`config.mk`:
```
export PLATFORM = asap7
export DESIGN_NAME = rf_wb_arbiter
export DESIGN_NICKNAME = d
export VERILOG_FILES = /design/src/rtl/rf_wb_arbiter.sv
export SDC_FILE = /design/constraint.sdc
export NUM_CORES = 1
export LEC_CHECK = 0
export BUFFER_PORTS_ARGS = -buffer_cell BUFx4_ASAP7_75t_R
export CAP_MARGIN = 20
export CORE_ASPECT_RATIO = 1.25
export CORE_MARGIN = 1
export CORE_UTILIZATION = 39
export CORNER = TC
export CTS_CLUSTER_DIAMETER = 40
export DETAILED_ROUTE_END_ITERATION = 12
export GPL_ROUTABILITY_DRIVEN = 0
export GPL_TIMING_DRIVEN = 0
export PLACE_DENSITY = 0.64
export SLEW_MARGIN = 25
export SYNTH_ARGS = -nofsm -noshare
export SYNTH_HDL_FRONTEND = slang
export SYNTH_SLANG_ARGS = --single-unit
```
`constraint.sdc`:
```
# times in ps, capacitances in fF
create_clock -name clk -period 388 [get_ports clk]
set_input_delay 58.2 -clock clk [delete_from_list [all_inputs] [get_ports clk]]
set_output_delay 58.2 -clock clk [all_outputs]
set_load 2 [all_outputs]
```
`src/rtl/rf_wb_arbiter.sv`:
```
// Writeback arbiter: ALU and load unit share one register-file write port, with a pending-write scoreboard.
// Optional same-cycle bypass of the registered write is enabled by defining RF_WB_BYPASS_EN.
module rf_wb_arbiter (
  input  logic        clk,
  input  logic        rst,
  input  logic        a_valid,
  input  logic [4:0]  a_rd,
  input  logic [31:0] a_data,
  output logic        a_ready,
  input  logic        b_valid,
  input  logic [4:0]  b_rd,
  input  logic [31:0] b_data,
  output logic        b_ready,
  input  logic        iss_valid,
  input  logic [4:0]  iss_rd,
  output logic        rf_we,
  output logic [4:0]  rf_rd,
  output logic [31:0] rf_wdata,
  output logic [31:0] busy
`ifdef RF_WB_BYPASS_EN
  ,
  input  logic [4:0]  rs1,
  input  logic [4:0]  rs2,
  output logic        byp1_hit,
  output logic        byp2_hit,
  output logic [31:0] byp1_data,
  output logic [31:0] byp2_data
`endif
);

  typedef enum logic {
    PTR_A = 1'b0,
    PTR_B = 1'b1
  } ptr_e;

  ptr_e        r_ptr;
  ptr_e        w_ptrNext;
  logic        w_grantA;
  logic        w_grantB;
  logic        w_grant;
  logic [4:0]  w_wrRd;
  logic [31:0] w_wrData;
  logic [31:0] w_clrMask;
  logic [31:0] w_setMask;
  logic [31:0] w_busyNext;
  logic        r_we;
  logic [4:0]  r_rd;
  logic [31:0] r_wdata;
  logic [31:0] r_busy;

  always_ff @(posedge clk or posedge rst) begin
    if (rst) begin
      r_ptr <= PTR_A;
    end else begin
      r_ptr <= w_ptrNext;
    end
  end

  // Grants are suppressed during reset; the pointer only moves when both sides competed.
  always_comb begin
    w_grantA  = 1'b0;
    w_grantB  = 1'b0;
    w_ptrNext = r_ptr;
    if (!rst) begin
      if (a_valid && b_valid) begin
        if (r_ptr == PTR_A) begin
          w_grantA  = 1'b1;
          w_ptrNext = PTR_B;
        end else begin
          w_grantB  = 1'b1;
          w_ptrNext = PTR_A;
        end
      end else if (a_valid) begin
        w_grantA = 1'b1;
      end else if (b_valid) begin
        w_grantB = 1'b1;
      end
    end
  end

  assign w_grant  = w_grantA | w_grantB;
  assign w_wrRd   = w_grantB ? b_rd : a_rd;
  assign w_wrData = w_grantB ? b_data : a_data;
  assign a_ready  = w_grantA;
  assign b_ready  = w_grantB;

  // Issue-side set is applied after the writeback clear so a re-issued rd stays pending.
  assign w_clrMask  = w_grant ? (32'd1 << w_wrRd) : 32'd0;
  assign w_setMask  = iss_valid ? (32'd1 << iss_rd) : 32'd0;
  assign w_busyNext = ((r_busy & ~w_clrMask) | w_setMask) & 32'hFFFF_FFFE;

  always_ff @(posedge clk or posedge rst) begin
    if (rst) begin
      r_we    <= 1'b0;
      r_rd    <= 5'd0;
      r_wdata <= 32'd0;
      r_busy  <= 32'd0;
    end else begin
      r_we   <= w_grant && (w_wrRd != 5'd0);
      r_busy <= w_busyNext;
      if (w_grant) begin
        r_rd    <= w_wrRd;
        r_wdata <= w_wrData;
      end
    end
  end

  assign rf_we    = r_we;
  assign rf_rd    = r_rd;
  assign rf_wdata = r_wdata;
  assign busy     = r_busy;

`ifdef RF_WB_BYPASS_EN
  assign byp1_hit  = r_we && (r_rd == rs1) && (rs1 != 5'd0);
  assign byp2_hit  = r_we && (r_rd == rs2) && (rs2 != 5'd0);
  assign byp1_data = r_wdata;
  assign byp2_data = r_wdata;
`endif

endmodule

```
# Word level (Yosys, flattened, before mapping)
# Cells that the tools add are included.
[classes] n_shift=2 n_reduce_logical=4 mux=13 n_bitwise=5
[op_table] op="32-bit 2-to-1 mux" n=3
[op_table] op="1-bit by 5-bit << shifter with 32-bit output, first input constant" n=2
[op_table] op="32-bit bitwise AND" n=1
[op_table] op="32-bit NOT" n=1
[op_table] op="32-bit OR" n=1
[op_table] op="1-bit 2-to-1 mux" n=9
[op_table] op="5-bit 2-to-1 mux" n=1
[op_table] op="5-bit nonzero test" n=1
[op_table] op="1-bit logical AND" n=2
[op_table] op="2-bit AND reduction" n=1
[op_table] op="1-bit NOT" n=1
[op_table] op="1-bit OR" n=1
[word_totals] register_bits=70 elab_cells=29 output_inout_bits=72 in_bits=84

# Depth between registers and ports, before layout
# Gate-level depths: netlist of the first run.
[depth] word_depth=10 depth_mapped=7 mapped_depth_nobuf=6

# Worst setup path after synthesis of the first run
# OpenSTA, ideal clock, no wires.
[synth_timing] path_type="input to register" from="input rst" to="register r_busy[12], in the netlist busy[12]" stages=6 slack_ps=72.6 arrival_ps=307.0 required_ps=379.6 n_path_buf=1 setup_time_ps=8.4 cell_sequence="INVx2 > BUFx3 > AND5x1 > AO21x1 > AND4x1 > OAI22x1"
[synth_via] elab_chain_cells=7 elab_cells_between_ends=9 cone_classes="shift (1); mux (4); bitwise (4)"
[synth_rtl] item="start, declared" line="5" source="input logic rst,"
[synth_rtl] item="1-bit 2-to-1 mux" line="64" source="if (!rst) begin"
[synth_rtl] item="5-bit 2-to-1 mux" line="82" source="assign w_wrRd = w_grantB ? b_rd : a_rd;"
[synth_rtl] item="1-bit by 5-bit << shifter with 32-bit output" line="88" source="assign w_clrMask = w_grant ? (32'd1 << w_wrRd) : 32'd0;"
[synth_rtl] item="32-bit 2-to-1 mux (*)" line="88"
[synth_rtl] item="32-bit NOT (*)" line="90" source="assign w_busyNext = ((r_busy & ~w_clrMask) | w_setMask) & 32'hFFFF_FFFE;"
[synth_rtl] item="32-bit bitwise AND (*)" line="90"
[synth_rtl] item="32-bit OR (*)" line="90"
[synth_rtl] item="named net w_busyNext[12]" line="45" source="logic [31:0] w_busyNext;"
[synth_rtl] item="end signal, assigned" line="100" source="r_busy <= w_busyNext;"
[synth_rtl] item="end, declared" line="49" source="logic [31:0] r_busy;"
# The timed path passes the listed nets; every way through them passes the cells marked *.
# A chain may end at the register's enable or synchronous reset.

# Worst setup path after layout of the first run
[layout_timing] from="register r_ptr" to="output b_ready"
[layout_via] elab_chain_cells=3
[layout_rtl] item="start, declared" line="36" source="ptr_e r_ptr;"
[layout_rtl] item="start signal, assigned" line="55" source="r_ptr <= w_ptrNext;"
[layout_rtl] item="1-bit 2-to-1 mux" line="66" source="if (r_ptr == PTR_A) begin"
[layout_rtl] item="1-bit 2-to-1 mux" line="65" source="if (a_valid && b_valid) begin"
[layout_rtl] item="1-bit 2-to-1 mux" line="64"
[layout_rtl] item="end, declared" line="13" source="output logic b_ready,"
# No other way between the ends.

==> impl_metrics.tcl, run 1 <==
set metrics [dict create \
    status "complete, no violations" \
    cts_hold_buf 0 \
    yosysMostFrequentCell "INVx1" \
    critPathTopFamily "flip-flops" \
    switchingPower_w 0.000256 \
    dieArea_um2 205 \
    clkPwrFrac_pct 17.9 \
    r2r_end "busy[10]" \
    fillers 872 \
    clk_pin_slew_ps 22 \
    cts_setup_buffers 0 \
    syn2layout_area_growth_pct 40.2 \
    peakVddDrop_mv 4.58 \
    comb_power_share_pct 41.9 \
    crit_slowest_cell "DFFASRHQNx1" \
    final_nets 763 \
    synthTopCellsByCount "INVx1 (78), AND2x2 (70), DFFASRHQNx1 (70)" \
    power_leakage_nw 65.0 \
    clock_latency_ps 62 \
    vias_per_cell 6.11 \
    start_util_pct 40.0 \
    ff2ff_path_depth 6 \
    hold_viol_final 0 \
    layout_worst_path_cycle_share_pct 93.6 \
    place_hpwl_um 1190 \
    grt_pass1_wl_um 2300 \
    ctsResizeCount 0 \
    cp_slowest_stage_delay_ps 81 \
    crit_path_cell_trace "AND2x4 > OR3x2 > INVx2 > BUFx3 > BUFx4" \
    die_h_um 15.8 \
    min-delay-start "iss_rd[0]" \
    antenna_left 0 \
    max_freq_mhz 2750 \
    clockRootBuffer "BUFx4" \
    tns_ps 0 \
    rows 50 \
    r2r_setup_slack_ps 85 \
    routed_wirelength_um 1460 \
    startpoint_type "flop" \
    finalClockSkew_ps 4.02 \
    rsz0062_at_grt "no" \
    holdCritPathClass "in2reg" \
    p_per_area_nw_per_um2 9420 \
    async_flop_share_pct 100 \
    clock_sinks 70 \
    multi_input_area_um2 27.0 \
    drv_slew 0 \
    post_drt_wl_per_cell_um 1.86 \
    drt_iter0_markers 99 \
    sw_frac_of_total_pct 32.7 \
    routed-wl-m3_um 710 \
    ys_seq_elements 70 \
    place_area_um2 80.8 \
    cts_tree "done" \
    path_class "reg2out" \
    synth_warnings 1 \
    intPower_w 0.000526 \
    seq_power_share_pct 40.2 \
    h-tree-depth 3 \
    final_area_um2 83.0 \
    wl_m2_um 487 \
    setup_viol 0 \
    yosys-top-cells-area "DFFASRHQNx1 (45%), AND2x2 (10%), OA21x2 (7.2%), OR3x1 (6.4%), INVx1 (5.8%)" \
    via_count 4793 \
    end_kind "output port" \
    seqCellArea_um2 26.5 \
    cap_viol_max_count 0 \
    max-slew-margin-rel_pct 74.3 \
    port_buffers 153 \
    drc 0 \
    ys_types 30 \
    grt_pass1_vias 4713 \
    drt_pass1_iterations 4 \
    worst_pin_slew_ps 82.1 \
    antenna_cells 0 \
    synth-main-ff-cell "DFFASRHQNx1" \
    grt.total_usage_pct 8.81 \
    synth_top_area_share_pct 44.8 \
    synth_area_leader_cell "DFFASRHQNx1" \
    required_ps 330 \
    m4RoutedLength_um 174 \
    critPathBufInv 3 \
    die_w_um 13.0 \
    cts_buffer_depth 2 \
    grt_max_degree 80 \
    period_minus_slack_ps 363 \
    final_layout_size_suffix_gt1_share_pct 47.4 \
    avgSynthCellArea_um2 0.133 \
    worst_hold_path.num_cells 3 \
    synth_area_um2 59.2 \
    ioPinCount 156 \
    final_util_pct 56.1 \
    numCtsBuffers 9 \
    synth_cells 444 \
    min_to "busy[16]" \
    core-area_um2 148 \
    rr_startpoint "r_ptr" \
    grt_remaining_overflow 0 \
    final_cells 784 \
    cp.arrival_ps 305 \
    hold_slack_ps 32.0 \
    worst-path-max-fanout 10 \
    dp_cells 766 \
    yosysSeqAreaShare_pct 44.8 \
]
worst max-delay path by stage:
stage          startpoint        to  slack [ps]  cells after the start
2_1_floorplan         rst  busy[12]          73                      6
3_3_place_gp          rst  busy[31]           4                      7
3_5_place_dp          rst  busy[13]           2                      7
6_report            r_ptr   b_ready          25                      5
4_1_cts             r_ptr   b_ready          20                      5
5_1_grt             r_ptr   b_ready           8                      5
cell families (layout without fill, tap and decap cells):
group | after synthesis | in the layout | share of synthesized area, %
flops | 70 | 70 | 44.8
simple gates | 178 | 178 | 27.7
buf+inv | 105 | 276 | 9.43
xor+xnor | 1 | 1 | 0.271
other cells | 2 | 71 | 0.148
compound gates | 88 | 88 | 17.6
worst register-to-register path: stages, from the launching register on:
cell	delay, ps
DFFASRHQNx1	81
AND2x4	34
OR3x2	46
AO21x1	43
BUFx3	38
AND3x1	28
OAI21x1	14
sequential cells by signal, summed over array words and instances (netlist names):
signal and cells:
rf_rd 5, busy 31, r_ptr 1, rf_wdata 32
rf_we 1
placed cells by master, fill, tap and decap left out, types with 7 or more instances in the layout:
master       Yosys  routed
AND2x2          70      70
BUFx2           17      19
NAND2x1         10      10
OA21x2          42      42
OR4x1            7       7
OR3x1           43      43
AND4x1          31      31
TIEHIx1          1      70
BUFx4            0     162
OAI22x1         20      20
INVx1           78      78
OAI21x1         12      12
DFFASRHQNx1     70      70
layer usage:
metal / vias up / GRT usage [%] / part of all wire (%)
M4: 85 / 4.97 / 12
M2: 2540 / 17.2 / 33
M6: 0 / 0 / 0
M7: - / 0 / 0
M3: 290 / 17.7 / 49
M5: 0 / 3.40 / 6.0
M1: 1878 / - / -
stage by stage:
step	setup slack (ps)	total power [W]
final	24.7	0.000782
after global routing	8.40	0.000812
after CTS	20.1	0.000787
after detailed placement	2.23	0.000649
after global placement	4.12	0.000647
after floorplan	72.6	0.000506
final cells by class:
type	instances	area share (%)
clock buffers	13	1.70
well taps	100	3.51
flip-flops and latches	70	32.0
tie cells	71	3.74
clock inverters	3	0.263
repair buffers	155	19.6
multi-input cells	267	32.5
inverters	80	4.25
plain buffers	25	2.48
power by group through the flow:
stage               Clock [W]  Sequential (W)  Combinational (W)
floorplan                   0        0.000314           0.000192
global placement            0        0.000320           0.000327
detailed placement          0        0.000321           0.000328
CTS                  0.000142        0.000315           0.000329
global route         0.000150        0.000318           0.000344
finish               0.000140        0.000314           0.000328
(Power assumes the default switching activity.)
==> run 2: changes to the inputs <==
--- a/config.mk
+++ b/config.mk
@@ -7,7 +7,7 @@
 export LEC_CHECK = 0
 export BUFFER_PORTS_ARGS = -buffer_cell BUFx4_ASAP7_75t_R
 export CAP_MARGIN = 20
-export CORE_ASPECT_RATIO = 1.25
+export CORE_ASPECT_RATIO = 1.4
 export CORE_MARGIN = 1
 export CORE_UTILIZATION = 39
 export CORNER = TC
==> impl_metrics.tcl, run 2 (same netlist as run 1, synthesis figures left out) <==
set metrics [dict create \
    post_drt_wl_per_cell_um 1.90 \
    cts_setup_buffers 0 \
    final_area_um2 83.4 \
    routed-wl-m3_um 737 \
    clock_latency_ps 61 \
    sw_frac_of_total_pct 32.9 \
    max_freq_mhz 2740 \
    final_common_cell "BUFx4" \
    routed_wirelength_um 1500 \
    die_w_um 12.4 \
    final_util_pct 56.2 \
    worst_hold_path.num_cells 3 \
    fillers 860 \
    start_util_pct 39.9 \
    clk_pin_slew_ps 26 \
    p_per_area_nw_per_um2 9560 \
    intPower_w 0.000535 \
    comb_power_share_pct 41.2 \
    startpoint_type "flop" \
    pre_cts_slack_ps 0.419 \
    finalClockSkew_ps 2.79 \
    cap_viol_max_count 0 \
    period_minus_slack_ps 365 \
    grt_pass1_wl_um 2380 \
    drt_iter0_markers 82 \
    rsz0062_at_grt "no" \
    wl_m2_um 496 \
    antenna_left 0 \
    clock_sinks 70 \
    cts_tree "done" \
    dieArea_um2 206 \
    power_w 0.000797 \
    path_class "reg2out" \
    power_leakage_nw 65.4 \
    final_layout_size_suffix_gt1_share_pct 47.4 \
    m4RoutedLength_um 153 \
    antenna_cells 0 \
    port_buffers 153 \
    layout_worst_path_cycle_share_pct 94.0 \
    required_ps 330 \
    largest_register_ffs 32 \
    ioPinCount 156 \
    switchingPower_w 0.000262 \
    final_nets 763 \
    via_count 4792 \
    tns_ps 0 \
    cts_hold_buf 0 \
    place_area_um2 80.9 \
    vias_per_cell 6.07 \
    worst_slack_ps 23.2 \
    h-tree-depth 3 \
    ff2ff_path_depth 7 \
    cp.arrival_ps 307 \
    hold_viol_final 0 \
    numCtsBuffers 9 \
    status "complete, no violations" \
    grt_pass1_vias 4752 \
    place_hpwl_um 1200 \
    grt.total_usage_pct 9.02 \
    seq_power_share_pct 39.4 \
    holdCritPathClass "in2reg" \
    clkPwrFrac_pct 19.4 \
    core-area_um2 148 \
    grt_remaining_overflow 0 \
    drc 0 \
    ctsResizeCount 0 \
    syn2layout_area_growth_pct 40.8 \
    clockRootBuffer "BUFx4" \
    worst-path-max-fanout 10 \
    grt_max_degree 80 \
    setup_viol 0 \
    drt_pass1_iterations 4 \
    max-slew-margin-rel_pct 73.1 \
    rows 53 \
    final_cell_mix "BUFx4 (162), INVx1 (78), AND2x2 (70), DFFASRHQNx1 (70), TIEHIx1 (70)" \
    worst_pin_slew_ps 86.0 \
    peakVddDrop_mv 3.84 \
    drv_slew 0 \
    cts_buffer_depth 2 \
    end_kind "output port" \
    die_h_um 16.6 \
]
==> run 2: power groups by stage <==
stage                     Clock, W  Sequential (W)  Combinational, W
after detailed placement         0        0.000321          0.000329
after CTS                 0.000157        0.000315          0.000330
after floorplan                  0        0.000314          0.000192
final                     0.000155        0.000314          0.000328
after global routing      0.000163        0.000317          0.000345
after global placement           0        0.000320          0.000326
==> run 2: per-layer routing <==
metal / vias up / track usage (%) / part of all wire, %
M3: 298 / 18.2 / 49
M6: 0 / 0 / 0
M4: 101 / 3.57 / 10
M2: 2515 / 17.6 / 33
M1: 1878 / - / -
M7: - / 0 / 0
M5: 0 / 4.90 / 7.4
==> run 2: through the flow <==
| step | hold WS [ps] | instances |
|---|---|---|
| finish | 25.1 | 790 |
| global route | 24.0 | 790 |
| CTS | 25.4 | 788 |
| detailed placement | 57.4 | 772 |
| global placement | 56.8 | 772 |
| floorplan | 54.8 | 513 |
==> run 2: final cells by class <==
type | instances | area [µm²] | share of cell area (%)
Multi-Input combinational cell | 267 | 27.0 | 32.4
Sequential cell | 70 | 26.5 | 31.8
Timing Repair Buffer | 155 | 16.3 | 19.5
Inverter | 80 | 3.53 | 4.23
Tie cell | 71 | 3.11 | 3.72
Tap cell | 106 | 3.09 | 3.71
Buffer | 25 | 2.06 | 2.46
Clock buffer | 12 | 1.50 | 1.80
Clock inverter | 4 | 0.321 | 0.385
==> run 2: worst max-delay path: stages, from the launching register on <==
cell,delay [ps]
DFFASRHQNx1,81
AND2x4,33
OR3x2,45
INVx2,21
BUFx3,30
BUFx4,30
==> run 2: final timing paths <==
| check | slack [ps] | to | start |
|---|---|---|---|
| setup reg to reg | 89 | rf_wdata[22] | r_ptr |
| hold reg to reg | 56 | busy[30] | busy[30] |
| min in group asynchronous | 34 | rf_wdata[27] | rst |
| max in group asynchronous | 242 | rf_wdata[6] | rst |
| hold / removal | 25 | busy[16] | iss_rd[0] |
| setup / recovery | 23 | b_ready | r_ptr |
==> run 3: changes to the inputs <==
--- a/config.mk
+++ b/config.mk
@@ -7,7 +7,7 @@
 export LEC_CHECK = 0
 export BUFFER_PORTS_ARGS = -buffer_cell BUFx4_ASAP7_75t_R
 export CAP_MARGIN = 20
-export CORE_ASPECT_RATIO = 1.4
+export CORE_ASPECT_RATIO = 0.6
 export CORE_MARGIN = 1
 export CORE_UTILIZATION = 39
 export CORNER = TC
==> impl_metrics.tcl, run 3 (same netlist as run 1, synthesis figures left out) <==
set metrics [dict create \
    status "complete, no violations" \
    final_nets 763 \
    setup_viol 0 \
    grt_max_degree 80 \
    min-delay-start "iss_rd[0]" \
    hold_viol_final 0 \
    required_ps 330 \
    via_count 4960 \
    worst_hold_path.num_cells 3 \
    clock_latency_ps 62 \
    drv_slew 0 \
    die_w_um 17.9 \
    antenna_cells 0 \
    wl_m2_um 658 \
    clockRootBuffer "BUFx4" \
    drt_iter0_markers 84 \
    m4RoutedLength_um 214 \
    grt_remaining_overflow 0 \
    min_to "busy[18]" \
    largest_register_ffs 32 \
    finalClockSkew_ps 3.56 \
    antenna_left 0 \
    core-area_um2 150 \
    cts_hold_buf 0 \
    rr_startpoint "r_ptr" \
    p_per_area_nw_per_um2 9620 \
    place_hpwl_um 1230 \
    die_h_um 11.5 \
    r2r_setup_slack_ps 81 \
    cap_viol_max_count 0 \
    path_class "reg2out" \
    cts_setup_buffers 0 \
    ff2ff_path_depth 6 \
    peakVddDrop_mv 3.06 \
    hold_slack_ps 32.0 \
    final_common_cell "BUFx4" \
    seqCellArea_um2 26.5 \
    final_layout_size_suffix_gt1_share_pct 47.2 \
    fillers 823 \
    startpoint_type "flop" \
    rsz0062_at_grt "no" \
    start_util_pct 39.5 \
    port_buffers 153 \
    worst-path-max-fanout 10 \
    routed_wirelength_um 1560 \
    drt_pass1_iterations 4 \
    max_freq_mhz 2730 \
    max-slew-margin-rel_pct 74.0 \
    dieArea_um2 207 \
    end_kind "output port" \
    multi_input_area_um2 27.0 \
    power_leakage_nw 65.1 \
    h-tree-depth 3 \
    routed-wl-m3_um 613 \
    cts_buffer_depth 2 \
    holdCritPathClass "in2reg" \
    numCtsBuffers 9 \
    clock_sinks 70 \
    cp.arrival_ps 308 \
    ioPinCount 156 \
    worst_pin_slew_ps 83.0 \
    clk_pin_slew_ps 24 \
    period_minus_slack_ps 366 \
    final_util_pct 54.7 \
    grt_pass1_wl_um 2430 \
    drc 0 \
    cts_tree "done" \
    syn2layout_area_growth_pct 38.7 \
    ctsResizeCount 0 \
    layout_worst_path_cycle_share_pct 94.4 \
    vias_per_cell 6.60 \
    post_drt_wl_per_cell_um 2.08 \
    grt.total_usage_pct 9.17 \
    rows 35 \
    r2r_end "busy[24]" \
    final_cell_mix "BUFx4 (162), INVx1 (78), AND2x2 (70), DFFASRHQNx1 (70), TIEHIx1 (70)" \
    grt_pass1_vias 4732 \
]
[run 3: cell count changes in the layout (fill, tap and decap cells not counted)]
cell | before | now
INVx5 | 0 | 1
INVx3 | 2 | 0
INVx4 | 2 | 1
BUFx2 | 17 | 18
BUFx8 | 1 | 0
[run 3: worst max path at each step]
stage	from	to	slack (ps)	cells after the start
2_1_floorplan	rst	busy[12]	73	6
3_3_place_gp	rst	rf_wdata[31]	0.2	7
3_5_place_dp	rst	rf_wdata[31]	-2	7
4_1_cts	r_ptr	b_ready	19	5
5_1_grt	r_ptr	b_ready	10	5
6_report	r_ptr	b_ready	22	5
[run 3: cell type report]
type | instances | share of cell area, %
buffer | 25 | 2.50
sequential | 70 | 32.3
timing repair buffer | 155 | 19.8
tie | 71 | 3.78
multi-input combinational | 267 | 32.9
clock buffer | 12 | 1.70
inverter | 80 | 4.30
tap | 70 | 2.49
clock inverter | 2 | 0.231
[run 3: per-layer routing]
metal  part of all wire (%)  global-route usage, %  up-vias
M5                      5.1                   3.09        0
M4                       14                   4.79       95
M7                        0                      0        -
M2                       42                   23.5     2608
M6                        0                      0        0
M3                       39                   14.4      381
M1                        -                      -     1876
[run 3: where the power goes]
part	internal (W)	switching, W
Clock	0.0000685	0.0000751
Combinational	0.000183	0.000148
Sequential	0.000276	0.0000387
[run 3: metrics by stage]
step / power (W) / setup WS [ps] / TNS (ps) / cells / instance area (µm²)
3_3_place_gp: 0.000650 / 0.222 / 0 / 736 / 79.9
4_1_cts: 0.000792 / 19.5 / 0 / 750 / 81.5
2_1_floorplan: 0.000506 / 72.6 / 0 / 513 / 62.2
6_report: 0.000790 / 21.7 / 0 / 752 / 82.1
3_5_place_dp: 0.000651 / -1.89 / -5.66 / 736 / 79.9
5_1_grt: 0.000818 / 9.91 / 0 / 752 / 82.1
[run 3: worst max-delay path, stage by stage, from the launching register on]
cell and delay (ps):
DFFASRHQNx1 83, AND2x4 34, OR3x2 45, INVx2 21, BUFx3 30, BUFx4 31
